<file path="config.mk">
export PLATFORM = ihp-sg13g2
export DESIGN_NAME = zports
export DESIGN_NICKNAME = d
export VERILOG_FILES = /design/src/rtl/zports.sv
export SDC_FILE = /design/constraint.sdc
export NUM_CORES = 1
export LEC_CHECK = 0
export CAP_MARGIN = 10
export CORE_MARGIN = 24
export CORE_UTILIZATION = 58
export CTS_BUF_LIST = sg13g2_buf_4 sg13g2_buf_8 sg13g2_buf_16
export DETAILED_ROUTE_END_ITERATION = 8
export DONT_BUFFER_PORTS = 1
export GPL_TIMING_DRIVEN = 0
export PLACE_DENSITY = 0.77
export SETUP_SLACK_MARGIN = 0.3
export SYNTH_ARGS = -nofsm -noshare
export SYNTH_HDL_FRONTEND = slang
export SYNTH_SLANG_ARGS = --single-unit
</file>
<file path="constraint.sdc">
create_clock -name fclk -period 2.2 [get_ports fclk]
set_input_delay 0.11 -clock fclk [delete_from_list [all_inputs] [get_ports fclk]]
set_output_delay 0.11 -clock fclk [all_outputs]
set_load 0.005 [all_outputs]
</file>
<file path="src/rtl/zports.sv">
// Port register file behind the ZX-bus interface: synchronised write capture,
// ROM-map / W5300 mode config, chip reset pulse generators and interrupt request.
module zports #(
  parameter int unsigned RST_LEN = 64,
  parameter logic [3:0]  VERSION = 4'h1
) (
  input  logic       fclk,
  input  logic       rst_n,
  input  logic       ports_wrena,
  input  logic       ports_wrstb_n,
  input  logic [1:0] ports_addr,
  input  logic [7:0] ports_wrdata,
  output logic [7:0] ports_rddata,
  output logic [1:0] rommap_win,
  output logic       rommap_ena,
  output logic       w5300_ports,
  output logic       sl811_rst_n,
  output logic       w5300_rst_n,
  input  logic       sl811_intr,
  input  logic       w5300_int_n,
  output logic       int_req
);

  localparam logic [15:0] RST_LOAD = 16'(RST_LEN);

  // stb_sync[1:0] is the 2-flop synchroniser, stb_sync[2] the history flop.
  logic [2:0]  stb_sync;
  logic        wr_evt;
  logic [1:0]  inten;
  logic [1:0]  sl_sync;
  logic [1:0]  w_sync;
  logic [1:0]  trig;
  logic [15:0] cnt_sl, cnt_w;
  logic [15:0] nxt_sl, nxt_w;

  assign wr_evt = stb_sync[2] & ~stb_sync[1] & ports_wrena;
  assign trig   = (wr_evt && ports_addr == 2'b01) ? ports_wrdata[5:4] : 2'b00;

  always_ff @(posedge fclk) begin
    if (!rst_n) begin
      stb_sync    <= 3'b111;
      rommap_ena  <= 1'b0;
      rommap_win  <= 2'b00;
      w5300_ports <= 1'b0;
      inten       <= 2'b00;
    end else begin
      stb_sync <= {stb_sync[1:0], ports_wrstb_n};
      if (wr_evt && ports_addr == 2'b01) begin
        rommap_ena  <= ports_wrdata[0];
        rommap_win  <= ports_wrdata[2:1];
        w5300_ports <= ports_wrdata[3];
      end
      if (wr_evt && ports_addr == 2'b10)
        inten <= ports_wrdata[1:0];
    end
  end

  // A trigger always reloads, so a retrigger while busy stretches the pulse.
  always_comb begin
    nxt_sl = 16'd0;
    nxt_w  = 16'd0;
    if (trig[0])           nxt_sl = RST_LOAD;
    else if (cnt_sl != 0)  nxt_sl = cnt_sl - 16'd1;
    if (trig[1])           nxt_w  = RST_LOAD;
    else if (cnt_w != 0)   nxt_w  = cnt_w - 16'd1;
  end

  always_ff @(posedge fclk) begin
    if (!rst_n) begin
      cnt_sl      <= RST_LOAD;
      cnt_w       <= RST_LOAD;
      sl811_rst_n <= 1'b0;
      w5300_rst_n <= 1'b0;
    end else begin
      cnt_sl      <= nxt_sl;
      cnt_w       <= nxt_w;
      sl811_rst_n <= (nxt_sl == 16'd0);
      w5300_rst_n <= (nxt_w == 16'd0);
    end
  end

  // W5300 interrupt is stored active-high after synchronisation.
  always_ff @(posedge fclk) begin
    if (!rst_n) begin
      sl_sync <= 2'b00;
      w_sync  <= 2'b00;
      int_req <= 1'b0;
    end else begin
      sl_sync <= {sl_sync[0], sl811_intr};
      w_sync  <= {w_sync[0], ~w5300_int_n};
      int_req <= (sl_sync[1] & inten[0]) | (w_sync[1] & inten[1]);
    end
  end

  always_comb begin
    ports_rddata = 8'hFF;
    case (ports_addr)
      2'b00: ports_rddata = 8'hFF;
      2'b01: ports_rddata = {4'b0000, w5300_ports, rommap_win, rommap_ena};
      2'b10: ports_rddata = {6'b000000, inten};
      2'b11: ports_rddata = {VERSION, ~w5300_rst_n, ~sl811_rst_n, w_sync[1], sl_sync[1]};
      default: ports_rddata = 8'hFF;
    endcase
  end

endmodule
</file>
; ---- After elaboration in Yosys (flattened, before gate mapping)
; Cells that the tools add are included.
[word_totals]
reg_bits = 48
out_inout_bits = 15
wordCells = 39
[classes]
n_addsub = 2
n_eq_ne = 3
muxes = 6
bitwise_logic = 9
reduce_logical = 7
[ops]
columns = op, count
row1 = $mux 16, 4
row2 = $logic_not 16->1, 2
row3 = $pmux 8 s4, 1
row4 = $reduce_bool 16->1, 2
row5 = $sub 16x1->16 const B, 2
row6 = $and 1x1->1, 4
row7 = $eq 2x2->1 const B, 2
row8 = $not 1->1, 4
row9 = $eq 2x1->1 const B, 1
row10 = $logic_and 1x1->1, 2
row11 = $logic_not 2->1, 1
row12 = $mux 2, 1
row13 = $or 1x1->1, 1

; ---- Logic depth before layout (Yosys ltp)
; Gate-level depths: netlist of the first run.
[depth]
word_depth = 7
mapped_depth = 6
ltp_nobuf = 5

; ---- Worst setup path before layout of the first run
; OpenSTA, ideal clock, no wires.
[synth_timing]
path_type = register to register
from = register cnt_w[2]
to = register w5300_rst_n
t_arrival_ns = 1.017
t_required_ns = 2.080
slack_ns = 1.064
path_stages_with_launch = 6
n_path_buf = 0
period_less_slack_ns = 1.136
path_cell_list = dfrbpq_1 > or4_1 > nor4_2 > nand2_1 > mux2_1 > and4_1
[synth_between]
elab_chain_cells = 4
[synth_rtl]
columns = element, line_no
row1 = start: declaration, 33  ; logic [15:0] cnt_sl, cnt_w;
row2 = start signal: assignment, 76  ; cnt_w <= nxt_w;
row3 = $sub 16x1->16 / $reduce_bool 16->1 (equally long branches), 65  ; else if (cnt_w != 0) nxt_w = cnt_w - 16'd1;
row4 = $mux 16 (*), 65
row5 = $mux 16 (*), 64  ; if (trig[1]) nxt_w = RST_LOAD;
row6 = $logic_not 16->1 (*), 78  ; w5300_rst_n <= (nxt_w == 16'd0);
row7 = end signal: assignment, 78
row8 = end: declaration, 18  ; output logic w5300_rst_n,
; Every way passes the cells marked *; elsewhere a longest branch is shown, timed or not.
; A chain may end at the register's enable or synchronous reset.

; ---- Worst setup path after layout of the first run
[layout_timing]
from = register stb_sync[1]
to = register cnt_w[12]
[layout_between]
elab_chain_cells = 6
[layout_rtl]
columns = element, line_no
row1 = start: declaration, 27  ; logic [2:0] stb_sync;
row2 = start signal: assignment, 47  ; stb_sync <= {stb_sync[1:0], ports_wrstb_n};
row3 = $not 1->1, 36  ; assign wr_evt = stb_sync[2] & ~stb_sync[1] & ports_wrena;
row4 = $and 1x1->1 (2 in a row), 36
row5 = $logic_and 1x1->1, 37  ; assign trig = (wr_evt && ports_addr == 2'b01) ? ports_wrdata[5:4] : 2'b00;
row6 = $mux 2, 37
row7 = $mux 16, 64
; Every way passes these cells.

==> flow_metrics.tcl, run 1 <==
set metrics [dict create \
    cp_slowest_cell "nor4_1" \
    outcome "finished clean" \
    fillers 307 \
    cts_buffers 9 \
    grt_max_degree 9 \
    post_route_cells_drive_above_1_share_pct 5.44 \
    fin_nets 312 \
    ys_warn_count 1 \
    crit_end "cnt_w[12]" \
    drv_fanout 0 \
    hp-class "in -> reg" \
    taps 0 \
    synth_cell_types 32 \
    dp_hpwl_mm 4.72 \
    p_leak_nw 143 \
    regArea_um2 2350 \
    htreeDepth 3 \
    power_density_nw_per_um2 478 \
    dieArea_um2 17300 \
    worstSetupStartpoint "stb_sync[1]" \
    diodes 0 \
    fmax_mhz 655 \
    drt_first_iter_violations 147 \
    via_count 1618 \
    dieWidth_um 132 \
    worst_clock_skew_ns 0.00405 \
    reg2reg_depth 7 \
    cts_buffer_depth 2 \
    num_io_pins 31 \
    first_pass_iters 4 \
    reg2reg_from "stb_sync[1]" \
    wl_mm 5.93 \
    place_congestion 0.560 \
    setup_violations 0 \
    grt_pass1_wl_mm 9.60 \
    ant_nets 0 \
    postSynthCellCount 225 \
    yosys-top-cells-area "dfrbpq_1 58%, nor2_1 5.0%, nand2b_1 4.5%" \
    cp_slowest_stage_delay_ns 0.36 \
    whs_path_depth 2 \
    first_global_vias 1636 \
    relSlewSlack_pct 84.3 \
    overflow 0 \
    clkSlewWorstSetupHoldPaths_ns 0.04 \
    multi_input_area_um2 1590 \
    cts-root-buf "buf_4" \
    worstSkewPairLatency_ns 0.22 \
    rsz0062_at_grt "no" \
    yosysSeqAreaShare_pct 58.0 \
    synth_ff_type "dfrbpq_1" \
    critPathKind "reg -> reg" \
    crit_path_cell_trace "nand3b_1, nor4_1, nor2_1, nand2_1, buf_4, buf_1, nor2_1" \
    postCtsSetupBuffers 0 \
    vdd_drop_max_mv 7.59 \
    yosysMostFrequentCell "dfrbpq_1" \
    cts_resized 0 \
    r2r-end "cnt_w[12]" \
    tritoncts "done" \
    rows 21 \
    layout_min_cycle_time_ns 1.53 \
    syn_to_final_growth_pct 15.7 \
    cap_violations 0 \
    syn_avg_cell_area_um2 18.0 \
    worstPathRequired_ns 2.30 \
    fin_crit_sh_pct 69.4 \
    utilization_pct 70.8 \
    placed_area_um2 4430 \
    synth_top_area_share_pct 58.0 \
    drc 0 \
    slew_violations 0 \
    layout_setup_ws_ns 0.674 \
    port-buffer-count 0 \
    hold_slack_ns 0.0160 \
    regToRegSetupSlack_ns 0.67 \
    cp_common_cell "nor2_1" \
    start_util_pct 61.2 \
    wl_per_cell_um 20.2 \
    clock_sinks 48 \
    synth_top_area_cell "dfrbpq_1" \
    finalHoldViolations 0 \
    arrival_ns 1.63 \
    setup_tns_ns 0 \
    syn_area_um2 4060 \
    end_kind "flop" \
    worst_pin_slew_ns 0.393 \
    cp-start-kind "flop" \
    die_h_um 132 \
    antenna_found_initial 0 \
    grt_use_total_pct 4.89 \
    ys_top_cells_by_count "48 x dfrbpq_1, 28 x nor2_1, 20 x nand2b_1, 19 x a21oi_1, 18 x nand2_1" \
    coreArea_um2 6630 \
    viasPerCell 5.50 \
    pre_cts_ws_ns 0.663 \
    crit_path_max_fanout 8 \
    synth-seq-cells 48 \
    design_area_um2 4700 \
]
per-stage QoR:
step,instances,power [mW]
after floorplan,272,1.84
after global placement,272,1.91
after detailed placement,277,1.93
after CTS,293,2.26
after global routing,294,2.36
final,294,2.24
worst max-delay path, delay by kind of cell, from the launching register on:
family | cells | cell delay [ns]
flops | 1 | 0.18
buf+inv | 2 | 0.27
simple gates | 5 | 0.94
kinds of logic after synthesis:
| family | synth area share [%] |
|---|---|
| and+or+nand+nor | 24.8 |
| muxes | 0.447 |
| DFF | 58.0 |
| AOI/OAI and AO/OA | 8.90 |
| buffers and inverters | 2.68 |
| xor gates and xnor gates | 5.01 |
| other | 0.179 |
per-layer routing:
layer   up-vias  wire length (µm)  GRT usage (%)
Metal5        -                 0              0
Metal3       16              2680           7.83
Metal4        0               100              0
Metal2      709              3150           12.2
Metal1      893                 -              -
cells in the final DEF (no fill, tap or decap), types with 2 or more instances in the layout:
master         Yosys  final
xor2_1             7      7
buf_4              1     10
buf_1              3      8
nor2_1            28     28
nor4_2             2      2
nor4_1             3      3
dfrbpq_1          48     48
dlygate4sd3_1      0      8
inv_1              9      9
nor2b_1            5      5
nand3b_1           2      2
nand4_1            3      3
nor3_1             9      9
nand3_1            3      3
nand2b_1          20     20
and2_1             3      3
and3_1             2      2
a21oi_1           19     19
tiehi              1     48
or3_1              4      4
o21ai_1           14     14
xnor2_1            7      7
or4_1              3      3
a22oi_1            3      3
nand2_1           18     18
state kept, by name, indices dropped and copies added (netlist names):
name         cells
cnt_sl          16
inten            2
sl811_rst_n      1
sl_sync          2
cnt_w           16
int_req          1
w_sync           2
rommap_ena       1
w5300_ports      1
w5300_rst_n      1
rommap_win       2
stb_sync         3
layout make-up:
type	count	share of cell area, %
plain buffers	5	1.28
clock buffers	9	2.78
inverters	9	1.04
multi-input cells	162	33.8
flip-flops and latches	48	50.1
tie cells	48	7.42
repair buffers	13	3.55
report_power, final:
part / switching [mW] / internal, mW / total [mW]
sequential: 0.0907 / 1.39 / 1.48
combinational: 0.224 / 0.223 / 0.447
clock: 0.168 / 0.150 / 0.319
total: 0.483 / 1.76 / 2.24
worst min-delay path by stage:
stage / startpoint / end / slack [ns]
finish: ports_wrdata[1] / rommap_win[0] / 0.02
global route: ports_wrdata[2] / rommap_win[1] / 0.007
CTS: ports_wrdata[1] / rommap_win[0] / 0.004
detailed placement: w5300_int_n / w_sync[0] / 0.17
global placement: w5300_int_n / w_sync[0] / 0.17
floorplan: w5300_int_n / w_sync[0] / 0.17
repair_timing:
action | CTS | global route
endpoints found under the hold margin | 11 | 1
hold buffers | 7 | 1
setup endpoints to repair | 0 | 0
Power figures use the tool's default switching activity.
==> run 2, diff against run 1 <==
==> constraint.sdc (replaced) <==
create_clock -name fclk -period 1.5 [get_ports fclk]
set_input_delay 0.075 -clock fclk [delete_from_list [all_inputs] [get_ports fclk]]
set_output_delay 0.075 -clock fclk [all_outputs]
set_load 0.005 [all_outputs]
==> flow_metrics.tcl, run 2 (same netlist as run 1, synthesis figures left out) <==
set metrics [dict create \
    outcome "finished clean" \
    rows 21 \
    cts_buffers 9 \
    finalPower_mw 3.50 \
    clkSlewWorstSetupHoldPaths_ns 0.04 \
    diodes 0 \
    fillers 275 \
    grt_use_total_pct 5.22 \
    grt_max_degree 9 \
    min-delay-start "ports_wrdata[4]" \
    metal2_length_mm 3.72 \
    worstPathRequired_ns 1.60 \
    multi_input_area_um2 1670 \
    crit_path_max_fanout 4 \
    cts-root-buf "buf_4" \
    top_regs "cnt_sl (16), cnt_w (16), stb_sync (3)" \
    p_leak_nw 127 \
    r2r-end "cnt_sl[2]" \
    fin_crit_sh_pct 86.4 \
    first_pass_iters 4 \
    pre_cts_ws_ns -0.0366 \
    drt_first_iter_violations 171 \
    grt_pass1_wl_mm 10.3 \
    finalHoldViolations 0 \
    regToRegSetupSlack_ns 0.20 \
    wl_per_cell_um 21.4 \
    final_common_cell "tiehi" \
    arrival_ns 1.40 \
    first_global_vias 1746 \
    cap_violations 0 \
    utilization_pct 77.0 \
    cp-start-kind "flop" \
    final_cell_mix "48 x tiehi, 42 x dfrbpq_1, 25 x buf_1, 20 x nand2b_1, 19 x a21oi_1" \
    wl_metal3_mm 2.85 \
    num_io_pins 31 \
    fin_nets 340 \
    instances_no_fill 322 \
    tritoncts "done" \
    htreeDepth 3 \
    via_count 1776 \
    worst_pin_slew_ns 0.214 \
    wl_mm 6.90 \
    layout_setup_ws_ns 0.203 \
    cts_buffer_depth 2 \
    drc 0 \
    reg2reg_depth 6 \
    power_density_nw_per_um2 685 \
    worst_clock_skew_ns 0.00368 \
    critPathKind "reg -> reg" \
    start_util_pct 61.2 \
    hold-path-endpoint "sl811_rst_n" \
    rsz0062_at_grt "yes" \
    dieArea_um2 17300 \
    whs_path_depth 2 \
    port-buffer-count 0 \
    layout_min_cycle_time_ns 1.30 \
    coreArea_um2 6630 \
    fmax_mhz 771 \
    dp_hpwl_mm 4.72 \
    slew_violations 0 \
    worstSkewPairLatency_ns 0.22 \
    place_congestion 0.560 \
    ant_nets 0 \
    dp.cells 277 \
    relSlewSlack_pct 91.5 \
    end_kind "flop" \
    taps 0 \
    wl_metal4_um 338 \
    post_route_cells_drive_above_1_share_pct 14.9 \
    reg2reg_from "cnt_sl[9]" \
    dieWidth_um 132 \
    overflow 0 \
    drv_fanout 0 \
    vdd_drop_max_mv 13.2 \
    die_h_um 132 \
    hp-class "in -> reg" \
    antenna_found_initial 0 \
    regArea_um2 2360 \
    setup_violations 0 \
    viasPerCell 5.52 \
    clock_sinks 48 \
    syn_to_final_growth_pct 25.9 \
]
-- run 2: area by class of cell --
class                      instances  area share (%)
buffer                             5            1.17
timing repair buffer              41            9.48
sequential                        48            46.3
tie                               48            6.82
inverter                           9           0.959
clock buffer                       9            2.56
multi-input combinational        162            32.8
-- run 2: critical path, stage by stage (launching register included) --
cell      delay, ns
dfrbpq_1       0.22
nor3_1         0.19
nand4_1        0.25
o21ai_1        0.25
buf_1          0.15
buf_8          0.09
a21oi_1        0.03
-- run 2: repair_timing --
| item | 4_1_cts | 5_1_grt |
|---|---|---|
| setup endpoints to repair | 30 | 25 |
| resized for setup | 14 | 24 |
| setup buffers | 11 | 15 |
| pin swaps | 5 | 17 |
| hold endpoints to repair | 13 | 0 |
| hold buffers | 10 | 0 |
-- run 2: per-layer routing --
metal	vias up	part of all wire (%)	global-route usage [%]
Metal5	-	0	0
Metal4	0	4.9	0
Metal3	48	41	8.01
Metal2	780	54	13.5
Metal1	948	-	-
-- run 2: worst max path at each step --
stage | from | endpoint | slack (ns) | depth (start not counted)
2_1_floorplan | cnt_w[2] | w5300_rst_n | 0.36 | 5
3_3_place_gp | stb_sync[1] | cnt_w[13] | 0.15 | 6
3_5_place_dp | stb_sync[1] | cnt_w[12] | -0.04 | 7
4_1_cts | cnt_w[3] | w5300_rst_n | 0.31 | 6
5_1_grt | cnt_sl[9] | cnt_sl[8] | 0.09 | 6
6_report | cnt_sl[9] | cnt_sl[2] | 0.20 | 6
-- run 2: stage by stage --
| step | instance area (µm²) | TNS [ns] | hold slack [ns] |
|---|---|---|---|
| after CTS | 4880 | 0 | 0.0187 |
| after global routing | 5110 | 0 | 0.0553 |
| after floorplan | 4400 | 0 | 0.131 |
| final | 5110 | 0 | 0.0647 |
| after global placement | 4400 | 0 | 0.132 |
| after detailed placement | 4430 | -0.215 | 0.134 |
-- run 2: power by group --
part	internal (mW)	switching [mW]
Combinational	0.417	0.421
Sequential	2.04	0.140
Clock	0.220	0.253
==> run 3, diff against run 2 <==
--- a/config.mk
+++ b/config.mk
@@ -7,12 +7,12 @@
 export LEC_CHECK = 0
 export CAP_MARGIN = 10
 export CORE_MARGIN = 24
-export CORE_UTILIZATION = 58
+export CORE_UTILIZATION = 60
 export CTS_BUF_LIST = sg13g2_buf_4 sg13g2_buf_8 sg13g2_buf_16
 export DETAILED_ROUTE_END_ITERATION = 8
 export DONT_BUFFER_PORTS = 1
 export GPL_TIMING_DRIVEN = 0
-export PLACE_DENSITY = 0.77
+export PLACE_DENSITY = 0.8
 export SETUP_SLACK_MARGIN = 0.3
 export SYNTH_ARGS = -nofsm -noshare
 export SYNTH_HDL_FRONTEND = slang
==> flow_metrics.tcl, run 3 (same netlist as run 1, synthesis figures left out) <==
set metrics [dict create \
    tritoncts "done" \
    rows 21 \
    drc 0 \
    grt_pass1_wl_mm 10.2 \
    worst_pin_slew_ns 0.247 \
    final_cell_mix "48 x tiehi, 43 x dfrbpq_1, 30 x buf_1, 19 x nand2b_1" \
    grt_max_degree 9 \
    first_global_vias 1744 \
    die_h_um 130 \
    fin_nets 345 \
    first_pass_iters 4 \
    wl_metal3_mm 2.67 \
    via_count 1753 \
    crit_path_max_fanout 3 \
    highest_layer "Metal4" \
    fin_crit_sh_pct 80.5 \
    top_regs "cnt_sl (16), cnt_w (16), stb_sync (3)" \
    hp-class "in -> reg" \
    fmax_mhz 828 \
    place_congestion 0.581 \
    slew_violations 0 \
    worst_clock_skew_ns 0.00286 \
    wl_per_cell_um 20.9 \
    wl_mm 6.84 \
    ant_nets 0 \
    coreArea_um2 6520 \
    post_route_cells_drive_above_1_share_pct 15.3 \
    worstSkewPairLatency_ns 0.22 \
    clkSlewWorstSetupHoldPaths_ns 0.04 \
    metal2_length_mm 4.04 \
    dieWidth_um 130 \
    drv_fanout 0 \
    relSlewSlack_pct 90.2 \
    layout_min_cycle_time_ns 1.21 \
    taps 0 \
    end_kind "flop" \
    cts_buffers 9 \
    start_util_pct 62.3 \
    htreeDepth 3 \
    cap_violations 0 \
    viasPerCell 5.36 \
    cp-start-kind "flop" \
    worstPathRequired_ns 1.61 \
    overflow 0 \
    antenna_found_initial 0 \
    diodes 0 \
    finalHoldViolations 0 \
    cts-root-buf "buf_4" \
    power_density_nw_per_um2 675 \
    dp_hpwl_mm 4.47 \
    vdd_drop_max_mv 10.0 \
    drt_first_iter_violations 114 \
    utilization_pct 79.1 \
    grt_use_total_pct 5.30 \
    fillers 252 \
    p_leak_nw 120 \
    syn_to_final_growth_pct 27.0 \
    setup_tns_ns 0 \
    clock_sinks 48 \
    setup_violations 0 \
    final_common_cell "tiehi" \
    dieArea_um2 17000 \
    cts_buffer_depth 2 \
    outcome "finished clean" \
    critPathKind "reg -> reg" \
    wl_metal4_um 126 \
    num_io_pins 31 \
    port-buffer-count 0 \
    rsz0062_at_grt "yes" \
    arrival_ns 1.31 \
]
[run 3: cell types whose count changed in the layout (fill, tap and decap cells not counted), sizes merged]
cell | before | now
buf | 45 | 52
dlygate4sd3 | 10 | 8
[run 3: timing repair]
| action | in CTS | in global routing |
|---|---|---|
| setup endpoints to repair | 29 | 25 |
| setup buffers | 12 | 21 |
| hold buffers | 8 | 0 |
| hold endpoints to repair | 14 | 0 |
| pin swaps | 6 | 18 |
| gates resized for setup | 14 | 28 |
[run 3: layout make-up]
| class | count | area [µm²] | share of cell area, % |
|---|---|---|---|
| flip-flops and latches | 48 | 2360 | 45.8 |
| tie cells | 48 | 348 | 6.76 |
| clock buffers | 9 | 131 | 2.54 |
| repair buffers | 46 | 521 | 10.1 |
| inverters | 9 | 49.0 | 0.951 |
| plain buffers | 5 | 68.9 | 1.34 |
| multi-input cells | 162 | 1670 | 32.5 |
[run 3: worst paths after layout]
path / start / to / slack [ns] / cells past startpoint
hold / removal: ports_wrdata[4] / sl811_rst_n / 0.03 / 2
setup / recovery: cnt_w[5] / w5300_rst_n / 0.29 / 6
hold reg to reg: sl_sync[0] / sl_sync[1] / 0.26 / 1
setup reg to reg: cnt_w[5] / w5300_rst_n / 0.29 / 6
[run 3: worst max-delay path: stages (launching register included)]
cell and delay (ns):
dfrbpq_2 0.19, or4_1 0.25, buf_1 0.10, o21ai_1 0.16, a221oi_1 0.13, o21ai_1 0.12, and4_1 0.15
[run 3: routing by layer]
metal / track usage (%) / vias to the layer above
Metal5: 0 / -
Metal4: 0 / 0
Metal3: 7.91 / 18
Metal2: 14.0 / 773
Metal1: - / 962
[run 3: report_power, final]
group / total (mW) / internal, mW / switching [mW]
Sequential: 2.17 / 2.04 / 0.129
Clock: 0.472 / 0.220 / 0.252
Combinational: 0.834 / 0.426 / 0.408
[run 3: metrics by stage]
| step | power (mW) | hold WS [ns] | instance area, µm² | cells | setup WS, ns |
|---|---|---|---|---|---|
| 6_report | 3.48 | 0.0305 | 5150 | 327 | 0.292 |
| 3_3_place_gp | 2.80 | 0.133 | 4400 | 272 | 0.140 |
| 4_1_cts | 3.35 | 0.0111 | 4850 | 306 | 0.303 |
| 3_5_place_dp | 2.83 | 0.133 | 4430 | 277 | -0.0339 |
| 5_1_grt | 3.64 | 0.0111 | 5150 | 327 | 0.203 |
| 2_1_floorplan | 2.69 | 0.131 | 4400 | 272 | 0.364 |
